--- config.mk ---
export PLATFORM = ihp-sg13g2
export DESIGN_NAME = cpu_mem_arbiter_flat
export DESIGN_NICKNAME = d
export VERILOG_FILES = /design/src/rtl/cpu_mem_arbiter_if.sv /design/src/rtl/cpu_mem_arbiter.sv /design/src/flat_wrapper.sv
export SDC_FILE = /design/constraint.sdc
export NUM_CORES = 1
export LEC_CHECK = 0
export ABC_AREA = 1
export BUFFER_PORTS_ARGS = -buffer_cell sg13g2_buf_2
export CORE_MARGIN = 22
export CORE_UTILIZATION = 50
export CTS_CLUSTER_DIAMETER = 150
export DETAILED_ROUTE_END_ITERATION = 8
export GPL_ROUTABILITY_DRIVEN = 0
export PLACE_DENSITY = 0.79
export RECOVER_POWER = 50
export SLEW_MARGIN = 15
export SYNTH_ARGS = -nofsm -noshare
export SYNTH_HDL_FRONTEND = slang
export SYNTH_SLANG_ARGS = --single-unit
--- constraint.sdc ---
create_clock -name clk -period 1.4 [get_ports clk]
set_input_delay 0.07 -clock clk [delete_from_list [all_inputs] [get_ports clk]]
set_output_delay 0.07 -clock clk [all_outputs]
set_load 0.005 [all_outputs]
--- src/rtl/cpu_mem_arbiter_if.sv ---
// Memory bus between the core-side arbiter and the shared memory port.
// The master drives requests; the slave answers with grant and response.
interface cpu_mem_arbiter_if;
    logic        mem_req;
    logic        mem_gnt;
    logic [7:0]  mem_we;
    logic [63:0] mem_addr;
    logic [63:0] mem_wdata;
    logic        mem_rvalid;
    logic [63:0] mem_rdata;

    modport master (
        output mem_req,
        output mem_we,
        output mem_addr,
        output mem_wdata,
        input  mem_gnt,
        input  mem_rvalid,
        input  mem_rdata
    );

    modport slave (
        input  mem_req,
        input  mem_we,
        input  mem_addr,
        input  mem_wdata,
        output mem_gnt,
        output mem_rvalid,
        output mem_rdata
    );
endinterface

--- src/rtl/cpu_mem_arbiter.sv ---
// Shares one variable-latency bus between the fetch and load/store ports.
// Data access goes first, then fetch; results replay with SRAM timing.
module cpu_mem_arbiter #(
    parameter int TIMEOUT_CYC = 0,
    parameter bit RESET_PC_RD = 1'b0
) (
    input  logic        clk,
    input  logic        rst,
    input  logic        inst_sram_en,
    input  logic [63:0] inst_sram_addr,
    output logic [63:0] inst_sram_rdata,
    input  logic        data_sram_en,
    input  logic [7:0]  data_sram_we,
    input  logic [63:0] data_sram_addr,
    input  logic [63:0] data_sram_wdata,
    output logic [63:0] data_sram_rdata,
    output logic        stallreq_axi,
    output logic        bus_err,
    cpu_mem_arbiter_if.master bus
);

    typedef enum logic [2:0] {
        IDLE,
        D_REQ,
        D_WAIT,
        I_REQ,
        I_WAIT,
        RELEASE
    } state_t;

    localparam logic [15:0] TO_LIM = 16'(TIMEOUT_CYC);

    state_t      state_q;
    state_t      state_d;
    logic        inst_req;
    logic        inst_f_q;
    logic        data_f_q;
    logic [63:0] inst_addr_q;
    logic [63:0] data_addr_q;
    logic [63:0] data_wdata_q;
    logic [7:0]  data_we_q;
    logic [63:0] inst_pend_q;
    logic [63:0] data_pend_q;
    logic [63:0] inst_rdata_q;
    logic [63:0] data_rdata_q;
    logic [15:0] cnt_q;
    logic        bus_err_q;
    logic        busy;
    logic        timeout;
    logic        d_done;
    logic        i_done;
    logic        req;
    logic [7:0]  we;
    logic [63:0] addr;
    logic [63:0] wdata;

    assign inst_req = inst_sram_en && !(RESET_PC_RD && rst);

    assign busy = (state_q == D_REQ) || (state_q == D_WAIT) ||
                  (state_q == I_REQ) || (state_q == I_WAIT);

    assign timeout = (TIMEOUT_CYC != 0) && busy && (cnt_q == TO_LIM);

    assign d_done = ((state_q == D_REQ) && timeout) ||
                    ((state_q == D_WAIT) && (timeout || bus.mem_rvalid));

    assign i_done = ((state_q == I_REQ) && timeout) ||
                    ((state_q == I_WAIT) && (timeout || bus.mem_rvalid));

    assign stallreq_axi = (state_q == IDLE) ? (inst_req || data_sram_en)
                                            : (state_q != RELEASE);

    assign bus.mem_req   = req;
    assign bus.mem_we    = we;
    assign bus.mem_addr  = addr;
    assign bus.mem_wdata = wdata;

    assign inst_sram_rdata = inst_rdata_q;
    assign data_sram_rdata = data_rdata_q;
    assign bus_err         = bus_err_q;

    // Next-state and bus request fields; fields come only from latched state.
    always_comb begin
        state_d = state_q;
        req     = 1'b0;
        we      = '0;
        addr    = '0;
        wdata   = '0;
        unique case (state_q)
            IDLE: begin
                if (data_sram_en) begin
                    state_d = D_REQ;
                end else if (inst_req) begin
                    state_d = I_REQ;
                end
            end
            D_REQ: begin
                if (timeout) begin
                    state_d = inst_f_q ? I_REQ : RELEASE;
                end else begin
                    req   = 1'b1;
                    we    = data_we_q;
                    addr  = data_addr_q;
                    wdata = data_wdata_q;
                    if (bus.mem_gnt) begin
                        state_d = D_WAIT;
                    end
                end
            end
            D_WAIT: begin
                if (d_done) begin
                    state_d = inst_f_q ? I_REQ : RELEASE;
                end
            end
            I_REQ: begin
                if (timeout) begin
                    state_d = RELEASE;
                end else begin
                    req  = 1'b1;
                    addr = inst_addr_q;
                    if (bus.mem_gnt) begin
                        state_d = I_WAIT;
                    end
                end
            end
            I_WAIT: begin
                if (i_done) begin
                    state_d = RELEASE;
                end
            end
            RELEASE: begin
                state_d = IDLE;
            end
            default: begin
                state_d = IDLE;
            end
        endcase
    end

    // State register.
    always_ff @(posedge clk) begin
        if (rst) begin
            state_q <= IDLE;
        end else begin
            state_q <= state_d;
        end
    end

    // Request latching, response capture and replay to the core.
    always_ff @(posedge clk) begin
        if (rst) begin
            inst_f_q     <= 1'b0;
            data_f_q     <= 1'b0;
            inst_addr_q  <= '0;
            data_addr_q  <= '0;
            data_wdata_q <= '0;
            data_we_q    <= '0;
            inst_pend_q  <= '0;
            data_pend_q  <= '0;
            inst_rdata_q <= '0;
            data_rdata_q <= '0;
        end else begin
            if ((state_q == IDLE) && (state_d != IDLE)) begin
                inst_f_q     <= inst_req;
                data_f_q     <= data_sram_en;
                inst_addr_q  <= inst_sram_addr;
                data_addr_q  <= data_sram_addr;
                data_wdata_q <= data_sram_wdata;
                data_we_q    <= data_sram_we;
            end
            if (d_done) begin
                data_pend_q <= timeout ? '0 : bus.mem_rdata;
            end
            if (i_done) begin
                inst_pend_q <= timeout ? '0 : bus.mem_rdata;
            end
            if (state_q == RELEASE) begin
                if (inst_f_q) begin
                    inst_rdata_q <= inst_pend_q;
                end
                if (data_f_q && (data_we_q == '0)) begin
                    data_rdata_q <= data_pend_q;
                end
                inst_f_q <= 1'b0;
                data_f_q <= 1'b0;
            end
        end
    end

    // Watchdog: per-state wait counter and sticky error flag.
    always_ff @(posedge clk) begin
        if (rst) begin
            cnt_q     <= '0;
            bus_err_q <= 1'b0;
        end else begin
            if (state_d != state_q) begin
                cnt_q <= '0;
            end else if (busy) begin
                cnt_q <= cnt_q + 16'd1;
            end
            if (timeout) begin
                bus_err_q <= 1'b1;
            end
        end
    end

endmodule
--- src/flat_wrapper.sv ---
// flat-port wrapper written by rule: the top's interface ports become plain ports
module cpu_mem_arbiter_flat 
#(
    parameter int TIMEOUT_CYC = 0,
    parameter bit RESET_PC_RD = 1'b0
)
  (clk, rst, inst_sram_en, inst_sram_addr, inst_sram_rdata, data_sram_en, data_sram_we, data_sram_addr, data_sram_wdata, data_sram_rdata, stallreq_axi, bus_err, bus_mem_req, bus_mem_we, bus_mem_addr, bus_mem_wdata, bus_mem_gnt, bus_mem_rvalid, bus_mem_rdata);
  cpu_mem_arbiter_if bus_i ();
  input  logic clk;
  input  logic rst;
  input  logic inst_sram_en;
  input  logic [63:0] inst_sram_addr;
  output logic [63:0] inst_sram_rdata;
  input  logic data_sram_en;
  input  logic [7:0] data_sram_we;
  input  logic [63:0] data_sram_addr;
  input  logic [63:0] data_sram_wdata;
  output logic [63:0] data_sram_rdata;
  output logic stallreq_axi;
  output logic bus_err;
  output wire logic [$bits(bus_i.mem_req)-1:0] bus_mem_req;
  output wire logic [$bits(bus_i.mem_we)-1:0] bus_mem_we;
  output wire logic [$bits(bus_i.mem_addr)-1:0] bus_mem_addr;
  output wire logic [$bits(bus_i.mem_wdata)-1:0] bus_mem_wdata;
  input wire logic [$bits(bus_i.mem_gnt)-1:0] bus_mem_gnt;
  input wire logic [$bits(bus_i.mem_rvalid)-1:0] bus_mem_rvalid;
  input wire logic [$bits(bus_i.mem_rdata)-1:0] bus_mem_rdata;
  assign bus_mem_req = bus_i.mem_req;
  assign bus_mem_we = bus_i.mem_we;
  assign bus_mem_addr = bus_i.mem_addr;
  assign bus_mem_wdata = bus_i.mem_wdata;
  assign bus_i.mem_gnt = bus_mem_gnt;
  assign bus_i.mem_rvalid = bus_mem_rvalid;
  assign bus_i.mem_rdata = bus_mem_rdata;
  cpu_mem_arbiter #(.TIMEOUT_CYC(TIMEOUT_CYC), .RESET_PC_RD(RESET_PC_RD)) u_core (.clk(clk), .rst(rst), .inst_sram_en(inst_sram_en), .inst_sram_addr(inst_sram_addr), .inst_sram_rdata(inst_sram_rdata), .data_sram_en(data_sram_en), .data_sram_we(data_sram_we), .data_sram_addr(data_sram_addr), .data_sram_wdata(data_sram_wdata), .data_sram_rdata(data_sram_rdata), .stallreq_axi(stallreq_axi), .bus_err(bus_err), .bus(bus_i));
endmodule
==> results of run 1 <==
[worst paths after layout]
kind	from	endpoint	slack [ps]	cells past startpoint
worst max-delay path	u_core.state_q[2]	bus_mem_addr[53]	10	9
worst min-delay path	bus_mem_gnt	u_core.state_q[1]	90	4
worst max register to register	u_core.state_q[2]	u_core.data_addr_q[13]	30	8
worst min register to register	u_core.data_sram_rdata[19]	u_core.data_sram_rdata[19]	280	2
[stage by stage]
| step | setup WS (ps) | area (µm²) | power, W |
|---|---|---|---|
| floorplan | 338 | 43800 | 0.0237 |
| global route | -115 | 56000 | 0.0387 |
| finish | 14.4 | 56000 | 0.0377 |
| global placement | 127 | 47700 | 0.0240 |
| detailed placement | 4.87 | 47800 | 0.0241 |
| CTS | 3.52 | 56000 | 0.0371 |
[metal layers]
layer	GRT usage	wire (µm)
Metal4	0.0114	9470
Metal2	0.327	56800
Metal3	0.190	45800
Metal5	0	323
[where the power goes]
group / switching [W] / internal [W]
Combinational: 0.00316 / 0.00206
Sequential: 0.000353 / 0.0196
Clock: 0.00412 / 0.00845
Total: 0.00763 / 0.0301
[kinds of logic (layout without fill, tap and decap cells)]
logic type | count (synthesis) | count (layout)
other | 2 | 462
AOI/OAI and AO/OA | 918 | 918
and+or+nand+nor | 367 | 367
buffers and inverters | 535 | 1590
DFF | 461 | 461
[worst register-to-register path, stage delays in order (launching register included)]
cell	delay, ps
dfrbpq_2	180
buf_1	120
nor3_2	120
nand2_2	140
buf_4	140
buf_2	130
buf_2	150
o21ai_1	210
a21oi_2	60
[placed cells by master (no fill, tap or decap)]
master         instances
o21ai_1              457
buf_8                 26
dlygate4sd3_1        269
buf_2                482
nor2b_1                2
buf_1                368
buf_4                 26
dfrbpq_1             458
buf_16                81
nand2_1              131
nand3_1               70
tielo                  1
inv_2                  1
tiehi                461
dfrbpq_2               3
nand2b_1               2
nand2_2               10
nor2_1               143
inv_1                335
nor3_2                 1
inv_8                  1
a21oi_1              290
a22oi_1                1
inv_4                  1
nor2_2                 6
a21oi_2              170
nor3_1                 2
[sequential cells by signal, summed over array words and instances (netlist names)]
signal,count
u_core.inst_sram_rdata,64
u_core.data_wdata_q,64
u_core.data_addr_q,64
u_core.data_we_q,8
u_core.inst_f_q,1
u_core.state_q,3
u_core.inst_pend_q,64
u_core.data_f_q,1
u_core.inst_addr_q,64
u_core.data_sram_rdata,64
u_core.data_pend_q,64
[area by class of cell]
type                       instances  area (µm²)
multi-input combinational       1285       12100
sequential                       461       22600
timing repair buffer            1170       12400
fill                            3367       24500
inverter                         338        1860
clock buffer                      82        3700
tie                              462        3350
[timing repair]
action                                 in CTS  in global routing
gates resized for setup                    26                 52
setup buffers                               7                  6
pin swaps                                   1                 11
hold buffers                              269                  0
setup endpoints to repair                 128                169
endpoints found under the hold margin     332                  0
==> run_results.csv, run 1 <==
group,metric,value,unit
synthesis,yosysWarnings,1,
power,power.leakage,2050,nW
clock_network,cts.sinks,461,
sta,fmax,722,MHz
clock_network,htreeDepth,4,
run_status,status,"finished, violations left",
job,drv_cap,0,
worst_setup_path,endpoint_kind,"primary output",
synthesis,ys_top_cells_by_count,"dfrbpq_1, o21ai_1, inv_1, a21oi_1, a21oi_2",
layout,fin_nets,4063,
synthesis,synth_xor_area_frac,0,
clock_network,cts_tree,"built",
placed_design,placed_cells,3434,
layout,fin_util,0.695,
run_status,violations,"fanout limit",
worst_setup_path,path_max_fanout,7,
sta,drv_fanout,1,
synthesis,synth_compound_area_frac,0.229,
synthesis,synth-seq-cells,461,
worst_setup_path,crit_slowest_cell,"dfrbpq_2",
detailed_routing,first_pass_iters,5,
clock_network,clk_latency,320,ps
placed_design,io_buffer_count,535,
synthesis,syn_area_per_cell,17.7,µm²
synthesis,yosysUniqueCellTypes,23,
synthesis,synth_comb_area_leader,"compound AO/OA/AOI/OAI gates",
hold_path,hp-class,"input port to register",
grt,grt_pass1_wl,160000,µm
worst_setup_path,cp-start-kind,"register",
power,ir_worst_vdd,9270,µV
synthesis,yosysSeqAreaShare,0.558,
sta,tns,0,ps
worst_setup_path,cp.required,1330,ps
layout,drive_above_1_share,0.213,
worst_setup_path,path_delay_family,"buffers and inverters",
detailed_routing,first_iter_violations,1680,
sta,fin_worst_skew,11.9,ps
floorplanning,core,80600,µm²
floorplanning,die_h,328,µm
clock_network,ctsLongestPathBuffers,3,
detailed_routing,wl,112000,µm
worst_setup_path,path_class,"register to primary output",
detailed_routing,vias,21700,
synthesis,syn-cell-area,40400,µm²
synthesis,synth_top_area_frac,0.558,
synthesis,syn_inst,2283,
floorplanning,taps,0,
floorplanning,fp.dieW,328,µm
synthesis,synth_flop_cell,"dfrbpq_1",
grt,grt_pass1_vias,21000,
clock_network,cts-root-buf,"buf_16",
detailed_routing,drc,0,
synthesis,synthTopCellsByArea,"dfrbpq_1, o21ai_1, a21oi_1",
synthesis,synth-simple-area-share,0.0698,
clock_network,cts-buffers-inserted,75,
floorplanning,dieArea,108000,µm²
sta,fin_crit_sh,0.990,
detailed_routing,viasPerCell,5.71,
worst_setup_path,arrival,1320,ps
clock_network,clkTransAtPathRegs,20,ps
worst_setup_path,path_buf_inv,5,
synthesis,synth_most_common_cell,"dfrbpq_1",
sta,final_max_slew_viol_count,0,
sta,relSlewSlack,0.903,
layout,area_growth,38.5,%
sta,finalHoldViolCount,0,
grt,grt_max_degree,17,
layout,antennaDiodeCount,0,
grt,gr-total-overflow,0,
worst_setup_path,cp_cell_sequence,"inv_1, nand2_2, nor2_2, buf_8, buf_8, buf_8, nand2_2, o21ai_1, buf_2",
worst_setup_path,crit_top_cell,"buf_8",
sta,hold_slack,91.9,ps
sta,fin_crit,1390,ps
sta,rsz0062_at_grt,"yes",
detailed_routing,wire_per_inst,29.6,µm
detailed_routing,postRouteAntennaNets,0,
power,power.density,673,nW/µm²
floorplanning,io_pins,537,
grt,grt_usage,0.128,
synthesis,yosys-mux-area-fraction,0,
sta,setup_viol,0,
sta,tightest_slew,243,ps
floorplanning,start_util,0.502,
grt,antenna_found_initial,0,
placed_design,post-dp-hpwl,73500,µm
layout,fin_cells,3798,
floorplanning,rows,75,
worst_setup_path,critPathMaxStageDelay,180,ps
synthesis,synth_largest_area_cell,"dfrbpq_1",
Power figures use the tool's default switching activity.
==> run 2, diff against run 1 <==
Settings changed: ABC_AREA 1 to not set.
==> run 2 against run 1 <==
Net effect: global-route usage rose by 0.59 points; largest power group unchanged; the flow still finishes with violations (fanout limit); cell area grew 4.3%; critical path type is now register to register; via count is 0.15% lower; clock skew increased by 1.5 ps.
==> run_results.csv, run 2 <==
group,metric,value,unit
sta,finalHoldViolCount,0,
layout,fin_cells,3836,
detailed_routing,postRouteAntennaNets,0,
layout,multiInputGateArea,15400,µm²
synthesis,syn_inst,2330,
floorplanning,rows,75,
synthesis,synth_largest_area_cell,"dfrbpq_1",
grt,grt_max_degree,17,
grt,grt_pass1_wl,166000,µm
layout,n_fill_cell,3258,
detailed_routing,first_iter_violations,1377,
detailed_routing,wire_per_inst,30.5,µm
layout,fin_nets,4101,
synthesis,synthTopCellsByArea,"dfrbpq_1, nand2_1, a21oi_1",
sta,final_max_slew_viol_count,0,
worst_setup_path,path_max_fanout,8,
synthesis,syn-cell-area,41000,µm²
worst_setup_path,cp-start-kind,"register",
hold_path,hp-class,"input port to register",
detailed_routing,viasPerCell,5.64,
grt,grt_usage,0.134,
detailed_routing,wl,117000,µm
worst_setup_path,arrival,1560,ps
clock_network,cts-root-buf,"buf_16",
floorplanning,io_pins,537,
synthesis,ys_top_cells_by_count,"nand2_1, dfrbpq_1, a21oi_1, a21oi_2, nand2_2",
clock_network,cts-buffers-inserted,75,
synthesis,yosysSeqAreaShare,0.551,
clock_network,cts.sinks,461,
clock_network,htreeDepth,4,
layout,final_cell_mix,"nand2_1, buf_2, tiehi",
sta,relSlewSlack,0.895,
job,drv_cap,0,
floorplanning,die_h,330,µm
synthesis,synth_flop_cell,"dfrbpq_1",
sta,fin_worst_skew,13.4,ps
grt,grt_use_metal2,0.344,
sta,fin_crit_sh,0.978,
sta,fmax,731,MHz
worst_setup_path,cp.required,1590,ps
grt,busiest_layer,"Metal2",
run_status,violations,"fanout limit",
grt,grt_pass1_vias,21600,
placed_design,post-dp-hpwl,80700,µm
sta,fin_crit,1370,ps
synthesis,synth-seq-cells,461,
floorplanning,fp.dieW,330,µm
synthesis,yosysWarnings,1,
synthesis,syn_area_per_cell,17.6,µm²
synthesis,yosysUniqueCellTypes,32,
grt,metal3_usage,0.191,
clock_network,clkTransAtPathRegs,20,ps
detailed_routing,first_pass_iters,5,
layout,final_common_cell,"nand2_1",
floorplanning,core,81100,µm²
power,ir_worst_vdd,41800,µV
layout,area_growth,42.6,%
sta,drv_fanout,1,
grt,use_metal4,0.0176,
run_status,status,"finished, violations left",
synthesis,synth_most_common_cell,"nand2_1",
clock_network,cts_tree,"built",
floorplanning,dieArea,109000,µm²
power,power.leakage,1970,nW
clock_network,ctsLongestPathBuffers,3,
floorplanning,start_util,0.505,
placed_design,io_buffer_count,535,
sta,tightest_slew,262,ps
detailed_routing,drc,0,
placed_design,placed_cells,3458,
worst_setup_path,path_class,"register to register",
clock_network,clk_latency,330,ps
layout,antennaDiodeCount,0,
synthesis,synth_top_area_frac,0.551,
floorplanning,taps,0,
grt,gr-total-overflow,0,
layout,drive_above_1_share,0.296,
layout,ff_latch_area,22600,µm²
power,power.density,643,nW/µm²
sta,rsz0062_at_grt,"yes",
worst_setup_path,endpoint_kind,"register",
grt,antenna_found_initial,0,
power,p_total,0.0376,W
sta,setup_viol,0,
detailed_routing,vias,21600,
## run 2: power by group
group	switching [W]	internal, W
registers	0.000337	0.0190
logic	0.00301	0.00261
clock network	0.00413	0.00845
total	0.00748	0.0301
## run 2: cells by family (layout without fill, tap and decap cells)
group                  after synthesis  after routing  synth area share
AOI/OAI and AO/OA                  528            528             0.144
buffers and inverters              196           1242            0.0790
DFF                                461            461             0.551
other                                2            462          0.000354
and+or+nand+nor                   1143           1143             0.226
## run 2: timing repair
item,CTS,global route
endpoints found under the hold margin,330,1
pin swaps,1,10
gates resized for setup,53,166
setup buffers,0,28
setup endpoints to repair,121,190
hold buffers,267,1
## run 2: area by class of cell
class                      instances  share of cell area
tie                              462              0.0574
clock buffer                      82              0.0633
timing repair buffer            1155               0.228
multi-input combinational       1671               0.264
sequential                       461               0.387
inverter                           5            0.000590
## run 2: metrics by stage
step | cell area [µm²] | worst slack, ps | hold slack (ps) | utilization | TNS [ps]
finish | 58400 | 31.1 | 196 | 0.720 | 0
global route | 58400 | -106 | 144 | 0.720 | -8070
CTS | 57400 | -31.6 | 36.5 | 0.707 | -175
detailed placement | 49100 | 28.0 | 237 | 0.605 | 0
global placement | 49000 | 84.9 | 236 | 0.605 | 0
floorplan | 44300 | 317 | 169 | - | 0
## run 2: path summary, 6_finish.rpt
| check | start | end | slack, ps | cells after the start |
|---|---|---|---|---|
| max | u_core.state_q[1] | u_core.data_addr_q[51] | 30 | 9 |
| min | bus_mem_rvalid | u_core.state_q[2] | 200 | 5 |
| max reg2reg | u_core.state_q[1] | u_core.data_addr_q[51] | 30 | 9 |
| min reg2reg | u_core.inst_pend_q[0] | u_core.inst_sram_rdata[0] | 290 | 2 |
## run 2: worst max-delay path: stages, from the launching register on
cell and delay, ps:
dfrbpq_2 190, buf_8 90, buf_1 80, nor3_2 130, nor2b_2 180, buf_8 120, buf_2 120, buf_2 170
nand2_2 80, a21oi_2 80
## run 2: metal layers
metal / up-vias / routed length (µm)
Metal3: 985 / 46900
Metal5: - / 85
Metal1: 10400 / -
Metal2: 10200 / 60800
Metal4: 17 / 9070
==> run 3, diff against run 2 <==
Settings changed: CORE_UTILIZATION 50 to 55, PLACE_DENSITY 0.79 to 0.85.
==> run 3 against run 2 <==
Net effect: the run still ends with fanout limit unresolved; register-to-register slack is essentially flat; highest routed layer unchanged; sequential share of layout area grew 0.12 points; cell area shrank 0.30%; global-route usage grew 2.5 points; wire length grew 14%; sequential power is essentially flat; first-iteration DRC count grew 60%; clock skew shrank 0.90 ps; die area shrank 7.9%.
==> run_results.csv, run 3 (synthesis results as in run 2) <==
group,metric,value,unit
floorplanning,core,74200,µm²
placed_design,post-dp-hpwl,79800,µm
grt,grt_max_degree,17,
floorplanning,fp.dieW,317,µm
worst_setup_path,r2r_setup_slack,30,ps
placed_design,io_buffer_count,535,
worst_setup_path,critPathMaxStageDelay,270,ps
grt,grt_usage,0.159,
worst_setup_path,rr_worst_depth,9,
grt,gr-total-overflow,0,
sta,final_max_slew_viol_count,0,
job,drv_cap,0,
grt,antenna_found_initial,0,
grt,grt_pass1_vias,22200,
sta,tns,0,ps
worst_setup_path,path_buf_inv,4,
power,ir_worst_vdd,36600,µV
worst_setup_path,path_max_fanout,8,
detailed_routing,first_iter_violations,2207,
worst_setup_path,endpoint_kind,"primary output",
detailed_routing,drc,0,
clock_network,cts.sinks,461,
worst_setup_path,reg2reg_to,"u_core.data_wdata_q[53]",
floorplanning,io_pins,537,
sta,drv_fanout,1,
sta,final.setup.worst_slack,11.1,ps
floorplanning,die_h,317,µm
layout,fin_cells,3828,
hold_path,min_to,"u_core.data_pend_q[62]",
sta,fin_crit_sh,0.992,
clock_network,cts-root-buf,"buf_8",
hold_path,hold_start,"bus_mem_rvalid",
sta,relSlewSlack,0.886,
worst_setup_path,cp_cell_sequence,"buf_8, buf_8, buf_8, nand2_1, a21oi_2, buf_2",
sta,fin_worst_skew,12.5,ps
sta,setup_viol,0,
clock_network,clk_latency,400,ps
sta,hold_slack,126,ps
detailed_routing,wire_per_inst,34.9,µm
sta,tightest_slew,286,ps
hold_path,holdPathStages,5,
clock_network,ctsLongestPathBuffers,3,
worst_setup_path,crit_slowest_cell,"dfrbpq_2",
floorplanning,taps,0,
placed_design,place_ws,7.11,ps
layout,area_growth,42.2,%
clock_network,cts_tree,"built",
sta,rsz0062_at_grt,"yes",
worst_setup_path,crit_top_cell,"buf_8",
worst_setup_path,arrival,1320,ps
layout,final_common_cell,"nand2_1",
worst_setup_path,cp.required,1330,ps
grt,grt_pass1_wl,183000,µm
power,power.density,649,nW/µm²
placed_design,placed_cells,3461,
sta,finalHoldViolCount,0,
sta,fin_crit,1390,ps
floorplanning,start_util,0.552,
layout,drive_above_1_share,0.299,
detailed_routing,viasPerCell,6.18,
floorplanning,dieArea,100000,µm²
detailed_routing,vias,23700,
layout,antennaDiodeCount,0,
run_status,status,"finished, violations left",
detailed_routing,postRouteAntennaNets,0,
detailed_routing,first_pass_iters,5,
run_status,violations,"fanout limit",
clock_network,cts-buffers-inserted,75,
worst_setup_path,rr_startpoint,"u_core.state_q[1]",
hold_path,hp-class,"input port to register",
worst_setup_path,path_class,"register to primary output",
layout,fin_util,0.785,
sta,fmax,720,MHz
layout,fin_nets,4093,
worst_setup_path,cp-start-kind,"register",
floorplanning,rows,72,
clock_network,htreeDepth,4,
detailed_routing,wl,134000,µm
layout,final_cell_mix,"nand2_1, buf_2, tiehi",
clock_network,clkTransAtPathRegs,20,ps
worst_setup_path,path_delay_family,"buffers and inverters",
power,power.leakage,1580,nW
## run 3: changes by cell type in the layout (fill, tap and decap cells not counted), moves of 5 or more
cell     previous run  this run
nand2_1           837       823
nand2_2           205       219
a21oi_1           273       286
a21oi_2           249       236
buf_1             305       293
buf_2             479       491
buf_4              37        27
buf_8              54        59
## run 3: layer usage
| layer | GRT usage | wire length, µm | part of all wire | up-vias |
|---|---|---|---|---|
| Metal1 | - | - | - | 10400 |
| Metal4 | 0.0285 | 17300 | 0.13 | 29 |
| Metal3 | 0.210 | 49600 | 0.37 | 1904 |
| Metal5 | 0 | 148 | 0.0011 | - |
| Metal2 | 0.423 | 66600 | 0.50 | 11300 |
## run 3: how the worst max path moves through the flow
stage | from | to | cells past startpoint
2_1_floorplan | u_core.state_q[1] | u_core.data_sram_rdata[60] | 8
3_3_place_gp | u_core.data_we_q[3] | u_core.data_sram_rdata[27] | 6
3_5_place_dp | u_core.state_q[0] | u_core.inst_pend_q[9] | 6
4_1_cts | u_core.state_q[1] | bus_mem_we[0] | 5
5_1_grt | u_core.state_q[0] | bus_mem_wdata[50] | 7
6_report | u_core.state_q[1] | bus_mem_addr[13] | 6
## run 3: power breakdown
group	internal [W]	switching (W)
registers	0.0190	0.000408
clock network	0.00841	0.00429
logic	0.00251	0.00319
## run 3: metrics by stage
stage	power (W)	area, µm²
finish	0.0378	58300
detailed placement	0.0236	49000
CTS	0.0366	57400
global placement	0.0234	49000
global route	0.0386	58300
floorplan	0.0228	44300
## run 3: repair_timing
item | in CTS | in global routing
setup endpoints to repair | 127 | 203
setup buffers | 2 | 14
gates cloned | 0 | 0
hold buffers | 269 | 0
pin swaps | 1 | 13
endpoints found under the hold margin | 333 | 0
gates resized for setup | 65 | 147
## run 3: tightest hold or removal path: cells and delay by family
kind	cells	cell delay [ps]
and+or+nand+nor	3	300
AOI/OAI and AO/OA	1	60
buffers and inverters	1	60
## run 3: final cells by class
cell class	instances	area, µm²
Inverter	5	39.9
Clock buffer	82	3680
Timing Repair Buffer	1147	13200
Tie cell	462	3350
Sequential cell	461	22600
Fill cell	2556	15900
Multi-Input combinational cell	1671	15400
